--- config.mk ---
export PLATFORM = ihp-sg13g2
export DESIGN_NAME = spi_master
export DESIGN_NICKNAME = d
export VERILOG_FILES = /design/src/rtl/spi_pkg.sv /design/src/rtl/spi_clk_gen.sv /design/src/rtl/spi_master.sv
export SDC_FILE = /design/constraint.sdc
export NUM_CORES = 1
export LEC_CHECK = 0
export ABC_AREA = 0
export BUFFER_PORTS_ARGS = -buffer_cell sg13g2_buf_4
export CAP_MARGIN = 20
export CORE_AREA = 22 22 143 98
export CTS_CLUSTER_DIAMETER = 50
export DETAILED_ROUTE_END_ITERATION = 12
export DIE_AREA = 0 0 165 120
export SYNTH_ARGS = -nofsm -noshare
export SYNTH_HDL_FRONTEND = slang
export SYNTH_SLANG_ARGS = --single-unit
--- constraint.sdc ---
create_clock -name sys_clk -period 1.54 [get_ports sys_clk]
set_clock_uncertainty 0.2 [all_clocks]
set_input_delay 0.077 -clock sys_clk [delete_from_list [all_inputs] [get_ports sys_clk]]
set_output_delay 0.077 -clock sys_clk [all_outputs]
set_load 0.02 [all_outputs]
--- src/rtl/spi_pkg.sv ---
// Shared constants and types for the SPI master.
package spi_pkg;

    localparam int unsigned CLKS_PER_HALF_BIT_DEFAULT = 4;
    localparam int unsigned EDGE_TOTAL                = 16;
    localparam int unsigned HALF_CNT_W                = 4;
    localparam int unsigned EDGE_CNT_W                = 4;
    localparam int unsigned BYTE_W                    = 8;
    localparam int unsigned COUNT_W                   = 3;

    typedef enum logic {
        IDLE = 1'b0,
        XFER = 1'b1
    } state_t;

endpackage

--- src/rtl/spi_clk_gen.sv ---
// SPI clock generator: half-period timing, edge sequencing and SCLK level.
module spi_clk_gen
    import spi_pkg::*;
#(
    parameter int unsigned CLKS_PER_HALF_BIT = CLKS_PER_HALF_BIT_DEFAULT
) (
    input  logic sys_clk,
    input  logic sys_rst,
    input  logic start_c,
    input  logic busy,
    input  logic clk_pol,
    output logic spi_clk_c,
    output logic leading_edge,
    output logic trailing_edge,
    output logic lead_c,
    output logic trail_c,
    output logic done_c
);

    localparam logic [HALF_CNT_W-1:0] HALF_LAST = HALF_CNT_W'(CLKS_PER_HALF_BIT - 1);
    localparam logic [EDGE_CNT_W-1:0] EDGE_LAST = EDGE_CNT_W'(EDGE_TOTAL - 1);

    logic [HALF_CNT_W-1:0] half_cnt;
    logic [EDGE_CNT_W-1:0] edge_cnt;
    logic                  phase;
    logic                  cpol_q;
    logic                  tick_c;

    // Edge strobes for the cycle ending at the next rising sys_clk edge.
    always_comb begin
        tick_c  = busy && (half_cnt == HALF_LAST);
        lead_c  = tick_c && !edge_cnt[0];
        trail_c = tick_c &&  edge_cnt[0];
        done_c  = trail_c && (edge_cnt == EDGE_LAST);
    end

    // Idle level tracks the live polarity; a transfer uses the captured one.
    assign spi_clk_c = busy ? (cpol_q ^ phase) : clk_pol;

    // Half-period and edge counters, SCLK phase and registered edge pulses.
    always_ff @(posedge sys_clk or negedge sys_rst) begin
        if (!sys_rst) begin
            half_cnt      <= '0;
            edge_cnt      <= '0;
            phase         <= 1'b0;
            cpol_q        <= 1'b0;
            leading_edge  <= 1'b0;
            trailing_edge <= 1'b0;
        end else begin
            leading_edge  <= lead_c;
            trailing_edge <= trail_c;
            if (start_c) begin
                half_cnt <= '0;
                edge_cnt <= '0;
                phase    <= 1'b0;
                cpol_q   <= clk_pol;
            end else if (busy) begin
                if (tick_c) begin
                    half_cnt <= '0;
                    edge_cnt <= edge_cnt + EDGE_CNT_W'(1);
                    phase    <= lead_c;
                end else begin
                    half_cnt <= half_cnt + HALF_CNT_W'(1);
                end
            end
        end
    end

endmodule

--- src/rtl/spi_master.sv ---
// SPI master, CPHA=0: one byte per i_tx_vd, MSB first, full duplex.
module spi_master
    import spi_pkg::*;
#(
    parameter int unsigned CLKS_PER_HALF_BIT = CLKS_PER_HALF_BIT_DEFAULT
) (
    input  logic                sys_clk,
    input  logic                sys_rst,
    input  logic                i_miso,
    input  logic                i_tx_vd,
    input  logic                i_clk_pol,
    input  logic [BYTE_W-1:0]   i_tx_parallel,
    output logic [BYTE_W-1:0]   o_rx_parallel,
    output logic                o_mosi,
    output logic                o_spi_clk,
    output logic                o_tx_slv_ready,
    output logic                o_tx_device_ready,
    output logic                o_leading_edge,
    output logic                o_trailing_edge,
    output logic [COUNT_W-1:0]  o_bit_count,
    output logic [COUNT_W-1:0]  o_byte_count
);

    state_t               state_q, state_d;
    logic [BYTE_W-2:0]    tx_shift_q, tx_shift_d;
    logic [BYTE_W-1:0]    rx_shift_q, rx_shift_d;
    logic [BYTE_W-1:0]    rx_par_d;
    logic                 mosi_d;
    logic                 slv_ready_d;
    logic                 dev_ready_d;
    logic [COUNT_W-1:0]   bit_count_d;
    logic [COUNT_W-1:0]   byte_count_d;
    logic                 start_c;
    logic                 lead_c;
    logic                 trail_c;
    logic                 done_c;

    assign start_c = i_tx_vd && o_tx_device_ready;

    spi_clk_gen #(
        .CLKS_PER_HALF_BIT (CLKS_PER_HALF_BIT)
    ) u_clk_gen (
        .sys_clk       (sys_clk),
        .sys_rst       (sys_rst),
        .start_c       (start_c),
        .busy          (state_q == XFER),
        .clk_pol       (i_clk_pol),
        .spi_clk_c     (o_spi_clk),
        .leading_edge  (o_leading_edge),
        .trailing_edge (o_trailing_edge),
        .lead_c        (lead_c),
        .trail_c       (trail_c),
        .done_c        (done_c)
    );

    // Next-state and datapath: capture at start, sample on leading, shift on trailing.
    always_comb begin
        state_d      = state_q;
        tx_shift_d   = tx_shift_q;
        rx_shift_d   = rx_shift_q;
        rx_par_d     = o_rx_parallel;
        mosi_d       = o_mosi;
        slv_ready_d  = 1'b0;
        dev_ready_d  = o_tx_device_ready;
        bit_count_d  = o_bit_count;
        byte_count_d = o_byte_count;
        case (state_q)
            IDLE: begin
                if (start_c) begin
                    state_d     = XFER;
                    dev_ready_d = 1'b0;
                    mosi_d      = i_tx_parallel[BYTE_W-1];
                    tx_shift_d  = i_tx_parallel[BYTE_W-2:0];
                end
            end
            XFER: begin
                if (lead_c) begin
                    rx_shift_d  = {rx_shift_q[BYTE_W-2:0], i_miso};
                    bit_count_d = o_bit_count + COUNT_W'(1);
                end
                if (done_c) begin
                    state_d      = IDLE;
                    rx_par_d     = rx_shift_q;
                    slv_ready_d  = 1'b1;
                    dev_ready_d  = 1'b1;
                    byte_count_d = o_byte_count + COUNT_W'(1);
                end else if (trail_c) begin
                    mosi_d     = tx_shift_q[BYTE_W-2];
                    tx_shift_d = {tx_shift_q[BYTE_W-3:0], 1'b0};
                end
            end
            default: state_d = IDLE;
        endcase
    end

    // State and output registers.
    always_ff @(posedge sys_clk or negedge sys_rst) begin
        if (!sys_rst) begin
            state_q           <= IDLE;
            tx_shift_q        <= '0;
            rx_shift_q        <= '0;
            o_rx_parallel     <= '0;
            o_mosi            <= 1'b0;
            o_tx_slv_ready    <= 1'b0;
            o_tx_device_ready <= 1'b1;
            o_bit_count       <= '0;
            o_byte_count      <= '0;
        end else begin
            state_q           <= state_d;
            tx_shift_q        <= tx_shift_d;
            rx_shift_q        <= rx_shift_d;
            o_rx_parallel     <= rx_par_d;
            o_mosi            <= mosi_d;
            o_tx_slv_ready    <= slv_ready_d;
            o_tx_device_ready <= dev_ready_d;
            o_bit_count       <= bit_count_d;
            o_byte_count      <= byte_count_d;
        end
    end

endmodule

# ---- Yosys cells after proc, flatten, opt, wreduce, memory -nomap -nowiden
# Index checks and enable logic that the tools add are counted.
dict set report totals {
  register_bits 45
  latch_bits 0
  ram_bits 0
  romBits 0
  wordCells 66
  mem_count 0
}
dict set report classes {
  add_sub_neg 4
  mul 0
  div_mod_pow 0
  n_lt_le_gt_ge 0
  eq_ne 6
  shifts 0
  n_mux 26
  bitwise_logic 2
  reduce_logical 13
}
# op n
set op_table {}
lappend op_table {{4-bit two-way mux} 6}
lappend op_table {{7-bit two-way mux} 3}
lappend op_table {{7-bit case mux with 2 select lines} 1}
lappend op_table {{1-bit two-way mux} 13}
lappend op_table {{4-bit by 1-bit adder with 4-bit output (second input constant)} 2}
lappend op_table {{2-bit AND reduction} 4}
lappend op_table {{3-bit by 1-bit adder with 3-bit output (second input constant)} 2}
lappend op_table {{1-bit case mux with 2 select lines} 3}
lappend op_table {{1-bit logical AND} 5}
lappend op_table {{4-bit by 2-bit equality test with 1-bit output (second input constant)} 1}
lappend op_table {{4-bit equality test (second input constant)} 1}
lappend op_table {{2-bit by 1-bit != test with 1-bit output (second input constant)} 2}
lappend op_table {{2-bit != test (second input constant)} 2}
lappend op_table {{2-bit nonzero test} 2}
lappend op_table {{3-bit AND reduction} 1}
lappend op_table {{1-bit logical NOT} 1}
lappend op_table {{1-bit NOT} 1}
lappend op_table {{1-bit bitwise XOR} 1}

# ---- Depth between registers and ports, before layout
# Gate-level depths: netlist of the first run.
dict set report depth {
  ltp_word 6
  mapped_depth 5
  mapped_depth_nobuf 4
}

# ---- Cells and area by module
# A second synthesis of the first run with hierarchy kept.
dict set report hier_totals {
  hier_cells 147
  area_unflattened_um2 3558.0
}
# module instances cells_per_inst area_each_um2
set by_module_without_submodules {}
lappend by_module_without_submodules {spi_master 1 90 2476.6}
lappend by_module_without_submodules {spi_clk_gen 1 57 1081.4}

# ---- Worst setup path after synthesis of the first run
# No wires, ideal clock.
dict set report synth_path {
  kind {register -> register}
  from {reg u_clk_gen.half_cnt[0]}
  to {reg o_rx_parallel[0]}
  setup_time_ns 0.122
  arrival_ns 0.948
  t_required_ns 1.218
  path_slack_ns 0.270
  stages_incl_launch_ff 5
  path_buffers 1
  period_less_slack_ns 1.270
  cell_sequence {dfrbpq_1 -> nand2b_2 -> nor4_2 -> buf_2 -> mux2_1}
}
dict set report synth_via {
  elab_chain_cells 5
}
# item line
set synth_rtl {}
lappend synth_rtl {{start, declared} spi_clk_gen.sv:23} ;# logic [HALF_CNT_W-1:0] half_cnt;
lappend synth_rtl {{start signal, assigned} spi_clk_gen.sv:63} ;# half_cnt <= half_cnt + HALF_CNT_W'(1);
lappend synth_rtl {{4-bit by 2-bit equality test with 1-bit output} spi_clk_gen.sv:31} ;# tick_c = busy && (half_cnt == HALF_LAST);
lappend synth_rtl {{1-bit logical AND} spi_clk_gen.sv:31}
lappend synth_rtl {{1-bit logical AND} spi_clk_gen.sv:33} ;# trail_c = tick_c && edge_cnt[0];
lappend synth_rtl {{1-bit logical AND} spi_clk_gen.sv:34} ;# done_c = trail_c && (edge_cnt == EDGE_LAST);
lappend synth_rtl {{2-bit AND reduction (no source line)} --}
lappend synth_rtl {{end signal, assigned} spi_master.sv:112} ;# o_rx_parallel <= rx_par_d;
lappend synth_rtl {{end, declared} spi_master.sv:13} ;# output logic [BYTE_W-1:0] o_rx_parallel,
# Every way passes these cells.
# A chain may end at the register's enable or synchronous reset.

# ---- Worst setup path in the final report of the first run
dict set report layout_path {
  from {reg u_clk_gen.half_cnt[0]}
  to {reg rx_shift_q[1]}
}
dict set report layout_via {
  elab_chain_cells 4
}
# item line
set layout_rtl {}
lappend layout_rtl {{4-bit by 2-bit equality test with 1-bit output} spi_clk_gen.sv:31}
lappend layout_rtl {{1-bit logical AND} spi_clk_gen.sv:31}
lappend layout_rtl {{1-bit logical AND} spi_clk_gen.sv:32} ;# lead_c = tick_c && !edge_cnt[0];
lappend layout_rtl {{2-bit AND reduction (no source line)} --}
lappend layout_rtl {{end signal, assigned} spi_master.sv:111} ;# rx_shift_q <= rx_shift_d;
lappend layout_rtl {{end, declared} spi_master.sv:26} ;# logic [BYTE_W-1:0] rx_shift_q, rx_shift_d;
# Every way passes these cells.

==> results.cfg, run 1 <==
[routing]
ant_nets = 0
drt_wl_total_um = 5942
drtIter0Drc = 41
drc = 0
viasPerCell = 6.027
route.detailed.wl_per_inst_um = 27.01
dr.pass1.iters = 4
vias = 1326

[place]
io_buffers = 32
dp_hpwl_um = 4440
gp_congestion = 0.4673

[grt]
track_usage_pct = 4.307
antenna_found_initial = 0
overflow = 0
grt_pass1_vias = 1437
grt_pass1_wl_um = 9316
grt-busiest-layer = Metal2
grt_use_metal2_pct = 10.92
use_metal3_pct = 6.807
use_metal4_pct = 0
grt_max_degree = 9

[pwr]
leakagePower_nw = 301.5
ir_drop_uv = 5615
total_power_mw = 3.377
power_density_mw_per_mm2 = 779.8

[die]
tap_cells = 0
dieArea_mm2 = 0.01980
ios = 33
die_h_um = 120
start_util_pct = 39.71
coreArea_mm2 = 0.008653
die_w_um = 165
std_cell_rows = 19

[synth]
synth-seq-cells = 45
synthFlopType = dfrbpq_1
synthTopCellsByCount = 45 x dfrbpq_1, 18 x mux2_1, 17 x nor2_1, 11 x inv_1, 8 x xnor2_1
synth_nets = 167
yosysWarnings = 1
synth_largest_area_cell = dfrbpq_1
avgSynthCellArea_um2 = 22.31
synth_most_common_cell = dfrbpq_1
syn_area_mm2 = 0.003436
yosys-top-cells-area = dfrbpq_1 64%, mux2_1 9.5%, nor2_1 3.6%
synthDistinctLibCells = 23
yosys.area.top_type_share_pct = 64.15
syn_inst = 154
synth-seq-area-share_pct = 64.15

[worst_setup_path]
critical_path_buf_inv_count = 1
cp.arrival_ns = 1.27
crit_chain = nand2b_2, nor4_2, buf_8, mux2_1
cp-start-kind = flop
crit_family = simple AND/OR/NAND/NOR gates
criticalPathCategory = flop to flop
end_kind = flop
path_max_fanout = 8
cpMaxStageDelayCell = nor4_2
cp.required_ns = 1.45
max_stage_delay_ns = 0.33

[timing]
grt_setup_unrepaired = false
drv_fanout = 0
hold_violations = 0
slew_violations = 0
setup_viol = 0
final.period_utilization_pct = 88.32
worst_pin_slew_ns = 0.3579
slew_headroom_pct = 85.73
period_minus_slack_ns = 1.360
tns_ns = 0
fmax_mhz = 735.2

[clocking]
cts-root-buf = buf_4
cts_max_level = 3
clkTransAtPathRegs_ns = 0.05
cts_buffers = 9
clock_latency_ns = 0.23
tritoncts = built
clkSinkCount = 45
cts_buffer_depth = 2

[final_layout]
fill_cells = 474
utilization_pct = 50.05
drive_above_1_share_pct = 21.82
seqCellArea_mm2 = 0.002205
area_delta_synth_final_pct = 26.03
multiInputGateArea_mm2 = 0.001132
final_nets = 232
num_antenna_cells = 0

[worst_hold_path]
hold_path.class = flop to flop

[run_status]
outcome = complete, no violations

[job]
cap_violations = 0
logic make-up after synthesis:
logic type             Yosys count  share of synthesized area [%]
XOR/XNOR                        12                          5.069
AO/OA/AOI/OAI                   18                          6.018
buffers and inverters           16                          2.904
flip-flops                      45                          64.15
AND/OR/NAND/NOR                 45                          12.35
multiplexers                    18                          9.504
layer usage:
metal   up-vias  wire length, um
Metal3       12             2557
Metal1      698                -
Metal5        -                0
Metal2      616             3302
Metal4        0               82
worst reg2reg max path, stage delays in order (launching register included):
cell	delay (ns)
dfrbpq_1	0.26
nand2b_2	0.11
nor4_2	0.33
buf_8	0.18
mux2_1	0.16
report_power, final:
| part | total, mW | switching, mW | internal, mW |
|---|---|---|---|
| Combinational | 0.696 | 0.331 | 0.365 |
| Clock | 0.478 | 0.257 | 0.221 |
| Sequential | 2.20 | 0.187 | 2.02 |
| Total | 3.38 | 0.774 | 2.60 |
path summary, 6_finish.rpt:
path | start | endpoint | slack [ns] | depth (start not counted)
worst max-delay path | u_clk_gen.half_cnt[0] | rx_shift_q[1] | 0.18 | 4
worst min-delay path | o_bit_count[2] | o_bit_count[2] | 0.09 | 1
worst max register to register | u_clk_gen.half_cnt[0] | rx_shift_q[1] | 0.18 | 4
worst min register to register | o_bit_count[2] | o_bit_count[2] | 0.09 | 1
max in group asynchronous | sys_rst | rx_shift_q[1] | 0.47 | 4
min in group asynchronous | sys_rst | u_clk_gen.cpol_q | 0.22 | 2
stage by stage:
stage / cell area, um2 / cells / setup slack, ns / hold slack (ns)
after detailed placement: 3988 / 196 / 0.1815 / 0.06077
after global routing: 4331 / 220 / 0.07387 / 0.09715
after CTS: 4331 / 220 / 0.1646 / 0.09274
after floorplan: 3436 / 154 / 0.2701 / -0.02599
after global placement: 3988 / 196 / 0.1701 / 0.05460
final: 4331 / 220 / 0.1798 / 0.08748
state kept, by name, summed over array words and instances (netlist names):
register and count:
u_clk_gen.trailing_edge 1, u_clk_gen.leading_edge 1, state_q 1, u_clk_gen.phase 1, u_clk_gen.edge_cnt 4, u_clk_gen.cpol_q 1
o_byte_count 3, o_rx_parallel 8, o_tx_device_ready 1, o_tx_slv_ready 1, o_mosi 1, u_clk_gen.half_cnt 4
rx_shift_q 8, tx_shift_q 7, o_bit_count 3
cell type report:
| cell class | instances | area share [%] |
|---|---|---|
| inverters | 11 | 1.382 |
| multi-input cells | 93 | 26.14 |
| repair buffers | 59 | 18.18 |
| clock inverters | 3 | 0.3770 |
| flip-flops and latches | 45 | 50.90 |
| clock buffers | 9 | 3.016 |
repair_timing:
item | CTS | global route
setup buffers | 0 | 0
hold buffers | 12 | 0
resized for setup | 0 | 0
hold endpoints to repair | 20 | 0
layout by cell type (no fill, tap or decap), types with 5 or more instances in the layout:
cell,synthesis,layout
inv_1,11,14
a221oi_1,7,7
dlygate4sd3_1,0,12
a21oi_1,5,5
xnor2_1,8,8
buf_1,3,13
dfrbpq_1,45,45
nand2_1,5,5
nor2_1,17,17
nand3_1,5,5
mux2_1,18,18
buf_4,0,41
Note: power is estimated with default switching activity, not from simulation.
==> run 2, diff against run 1 <==
--- a/config.mk
+++ b/config.mk
@@ -8,10 +8,10 @@
 export ABC_AREA = 0
 export BUFFER_PORTS_ARGS = -buffer_cell sg13g2_buf_4
 export CAP_MARGIN = 20
-export CORE_AREA = 22 22 143 98
+export CORE_AREA = 20 20 141 96
 export CTS_CLUSTER_DIAMETER = 50
 export DETAILED_ROUTE_END_ITERATION = 12
-export DIE_AREA = 0 0 165 120
+export DIE_AREA = 0 0 161 116
 export SYNTH_ARGS = -nofsm -noshare
 export SYNTH_HDL_FRONTEND = slang
 export SYNTH_SLANG_ARGS = --single-unit
==> results.cfg, run 2 (synthesis gave the netlist of run 1 again) <==
[clocking]
postCtsSetupBuffers = 0
cts-root-buf = buf_4
clkTransAtPathRegs_ns = 0.05
clock_latency_ns = 0.23
cts_buffer_depth = 2
cts_buffers = 9
ctsResizeCount = 0
cts_max_level = 3
cts_hold_buf = 12
tritoncts = built
clkSinkCount = 45

[place]
pre_cts_ws_ns = 0.1576
placed_cell_area_mm2 = 0.004046
place_inst = 201
io_buffers = 32
dp_hpwl_um = 4361
gp_congestion = 0.4819

[grt]
grt_pass1_wl_um = 9302
grt-busiest-layer = Metal2
use_metal3_pct = 7.325
antenna_found_initial = 0
track_usage_pct = 4.443
grt_pass1_vias = 1491
overflow = 0
use_metal4_pct = 0
grt_max_degree = 9
grt_use_metal2_pct = 10.84

[routing]
route.detailed.wl_per_inst_um = 25.57
ant_nets = 0
dr.pass1.iters = 4
drt_wl_total_um = 5754
viasPerCell = 5.804
drc = 0
vias = 1306
drtIter0Drc = 26

[final_layout]
final_nets = 237
utilization_pct = 50.72
finish.instance_area_mm2 = 0.004389
drive_above_1_share_pct = 23.11
multiInputGateArea_mm2 = 0.001132
num_antenna_cells = 0
seqCellArea_mm2 = 0.002205
top_regs = o_rx_parallel: 8 flops, rx_shift_q: 8 flops, tx_shift_q: 7 flops
final_common_cell = dfrbpq_1
final_cell_count_no_fill = 225
fill_cells = 470
final_cell_mix = 45 x dfrbpq_1, 41 x buf_4, 18 x mux2_1, 17 x nor2_1
area_delta_synth_final_pct = 27.72

[timing]
drv_fanout = 0
worst_pin_slew_ns = 0.3690
setup_viol = 0
slew_headroom_pct = 85.28
fin_ws_ns = 0.1604
period_minus_slack_ns = 1.380
grt_setup_unrepaired = false
final.period_utilization_pct = 89.59
slew_violations = 0
fmax_mhz = 724.8
hold_violations = 0
tns_ns = 0

[worst_setup_path]
cp.depth = 4
cpMaxStageDelayCell = nor4_2
setup.worst_path.end = rx_shift_q[3]
rr_endpoint = rx_shift_q[3]
criticalPathCategory = flop to flop
end_kind = flop
critical_path_buf_inv_count = 1
path_max_fanout = 8
rrSetupSlack_ns = 0.16
r2r_start = u_clk_gen.half_cnt[0]
cp.required_ns = 1.45
r2r_cells = 4
crit_chain = nand2b_2, nor4_2, buf_8, mux2_1
cp.arrival_ns = 1.29
crit_family = simple AND/OR/NAND/NOR gates
cp-start-kind = flop
crit_path_start = u_clk_gen.half_cnt[0]
max_stage_delay_ns = 0.34

[die]
std_cell_rows = 19
tap_cells = 0
ios = 33
coreArea_mm2 = 0.008653
die_h_um = 116
dieArea_mm2 = 0.01868
die_w_um = 161
start_util_pct = 39.71

[worst_hold_path]
hold_path.class = flop to flop
holdPathStages = 1

[run_status]
outcome = complete, no violations

[pwr]
leakagePower_nw = 298.6
ir_drop_uv = 4996
power_density_mw_per_mm2 = 767.2

[job]
cap_violations = 0
## run 2: cell count changes in the layout (fill, tap and decap cells not counted), sizes merged
cell / change
buf: +5
## run 2: worst min path at each step
stage,start,to
detailed placement,i_tx_parallel[3],tx_shift_q[3]
floorplan,sys_rst,o_bit_count[0]
CTS,o_bit_count[2],o_bit_count[2]
global placement,i_tx_vd,o_tx_device_ready
finish,o_bit_count[2],o_bit_count[2]
global route,o_bit_count[2],o_bit_count[2]
## run 2: routing by layer
| metal | wire, um | share of wire, % | vias to the layer above |
|---|---|---|---|
| Metal1 | - | - | 710 |
| Metal2 | 3195 | 56 | 592 |
| Metal5 | 0 | 0 | - |
| Metal3 | 2543 | 44 | 4 |
| Metal4 | 15 | 0.26 | 0 |
## run 2: stage by stage
step           hold WS (ns)  total power [mW]
2_1_floorplan      -0.02599             2.607
3_3_place_gp        0.04914             2.879
3_5_place_dp        0.06848             2.907
4_1_cts             0.09408             3.401
5_1_grt              0.1040             3.527
6_report            0.08673             3.367
## run 2: layout make-up
type                            instances  area share [%]
Sequential cell                        45           50.23
Multi-Input combinational cell         93           25.80
Timing Repair Buffer                   64           19.26
Clock buffer                            9           2.976
Inverter                               11           1.364
Clock inverter                          3          0.3721
## run 2: where the power goes
| group | internal, mW | switching, mW | total, mW |
|---|---|---|---|
| sequential | 2.02 | 0.175 | 2.19 |
| combinational | 0.371 | 0.335 | 0.706 |
| clock | 0.220 | 0.248 | 0.468 |
==> run 3, diff against run 2 <==
--- a/config.mk
+++ b/config.mk
@@ -12,6 +12,7 @@
 export CTS_CLUSTER_DIAMETER = 50
 export DETAILED_ROUTE_END_ITERATION = 12
 export DIE_AREA = 0 0 161 116
+export PLACE_DENSITY = 0.62
 export SYNTH_ARGS = -nofsm -noshare
 export SYNTH_HDL_FRONTEND = slang
 export SYNTH_SLANG_ARGS = --single-unit
==> results.cfg, run 3 (synthesis gave the netlist of run 1 again) <==
[run_status]
outcome = complete, no violations

[grt]
overflow = 0
grt_max_degree = 9
antenna_found_initial = 0
grt_pass1_vias = 1399
grt_pass1_wl_um = 9223
track_usage_pct = 4.480

[timing]
fmax_mhz = 719.8
drv_fanout = 0
slew_headroom_pct = 84.45
hold_slack_ns = 0.08629
worst_pin_slew_ns = 0.3899
period_minus_slack_ns = 1.389
fin_ws_ns = 0.1507
hold_violations = 0
tns_ns = 0
final.period_utilization_pct = 90.21
setup_viol = 0
slew_violations = 0
grt_setup_unrepaired = false

[clocking]
clock_latency_ns = 0.24
clkTransAtPathRegs_ns = 0.05
tritoncts = built
cts-root-buf = buf_4
cts_buffers = 9
cts_buffer_depth = 2
cts_max_level = 3
clkSinkCount = 45

[routing]
vias = 1334
route.detailed.wl_per_inst_um = 26.25
ant_nets = 0
drtIter0Drc = 40
viasPerCell = 5.982
drc = 0
dr.pass1.iters = 4
drt_wl_total_um = 5853

[pwr]
pwr-share-clk_pct = 14.2
power_frac_seq_pct = 65.1
leakagePower_nw = 295.1
power.switching_uw = 766.0
p_comb_share_pct = 20.8
p_sw_share_pct = 22.71
ir_drop_uv = 5095
internal_power_mw = 2.607
power_density_mw_per_mm2 = 774.6

[die]
start_util_pct = 39.71
die_w_um = 161
std_cell_rows = 19
coreArea_mm2 = 0.008653
dieArea_mm2 = 0.01868
ios = 33
tap_cells = 0
die_h_um = 116

[final_layout]
final_nets = 235
area_delta_synth_final_pct = 26.72
num_antenna_cells = 0
final_common_cell = dfrbpq_1
fill_cells = 494
final_cell_mix = 45 x dfrbpq_1, 41 x buf_4, 18 x mux2_1, 17 x nor2_1, 15 x buf_1
drive_above_1_share_pct = 21.97
top_regs = o_rx_parallel: 8 flops, rx_shift_q: 8 flops, tx_shift_q: 7 flops
utilization_pct = 50.32

[worst_setup_path]
end_kind = flop
crit_path_start = u_clk_gen.half_cnt[0]
cp.required_ns = 1.46
path_max_fanout = 8
rr_endpoint = rx_shift_q[5]
cp-start-kind = flop
rrSetupSlack_ns = 0.15
r2r_cells = 4
r2r_start = u_clk_gen.half_cnt[0]
criticalPathCategory = flop to flop
cp.arrival_ns = 1.31
setup.worst_path.end = rx_shift_q[5]

[job]
cap_violations = 0

[worst_hold_path]
hold_path.class = flop to flop

[place]
io_buffers = 32
dp_hpwl_um = 4410
gp_congestion = 0.4797
pre_cts_ws_ns = 0.1483
-- run 3: changes by cell type in the layout (fill, tap and decap cells not counted) --
| cell | change |
|---|---|
| buf_8 | -1 |
| buf_2 | -2 |
| buf_1 | +1 |
-- run 3: area by class of cell --
class	instances	area (um2)	share of cell area (%)
Clock buffer	9	130.6	3.000
Inverter	11	59.88	1.375
Timing Repair Buffer	62	811.0	18.63
Multi-Input combinational cell	93	1132	26.00
Clock inverter	3	16.33	0.3750
Sequential cell	45	2205	50.63
-- run 3: how the worst min path moves through the flow --
stage	to	slack [ns]	startpoint	cells past startpoint
2_1_floorplan	o_bit_count[0]	-0.03	sys_rst	0
3_5_place_dp	o_tx_device_ready	0.05	i_tx_vd	3
5_1_grt	o_bit_count[2]	0.1	o_bit_count[2]	1
6_report	o_bit_count[2]	0.09	o_bit_count[2]	1
4_1_cts	o_bit_count[2]	0.09	o_bit_count[2]	1
3_3_place_gp	o_tx_device_ready	0.05	i_tx_vd	3
-- run 3: power groups by stage --
stage / Clock [mW] / Combinational [mW] / Sequential, mW
floorplan: 0 / 0.389 / 2.22
global placement: 0 / 0.668 / 2.20
detailed placement: 0 / 0.688 / 2.22
CTS: 0.488 / 0.712 / 2.20
global route: 0.526 / 0.774 / 2.23
finish: 0.477 / 0.700 / 2.20
-- run 3: stage by stage --
stage / instance area (um2) / total power, mW / instances
final: 4355 / 3.373 / 223
after global routing: 4355 / 3.527 / 223
after CTS: 4355 / 3.398 / 223
after detailed placement: 4012 / 2.905 / 199
after global placement: 4012 / 2.869 / 199
after floorplan: 3436 / 2.607 / 154
-- run 3: repair_timing --
action	in CTS	in global routing
setup buffers	0	0
hold buffers	12	0
endpoints found under the hold margin	23	0
resized for setup	0	0
-- run 3: metal layers --
| layer | share of wire (%) | wire (um) | track usage [%] | up-vias |
|---|---|---|---|---|
| Metal5 | 0.24 | 14 | 0 | - |
| Metal4 | 0.72 | 42 | 0 | 2 |
| Metal2 | 56 | 3281 | 11.35 | 610 |
| Metal1 | - | - | - | 708 |
| Metal3 | 43 | 2514 | 7.065 | 14 |
-- run 3: worst max-delay path, stage by stage, from the launching register on --
cell      delay (ns)
dfrbpq_1        0.26
nand2b_2        0.11
nor4_2          0.35
buf_8           0.19
mux2_1          0.16
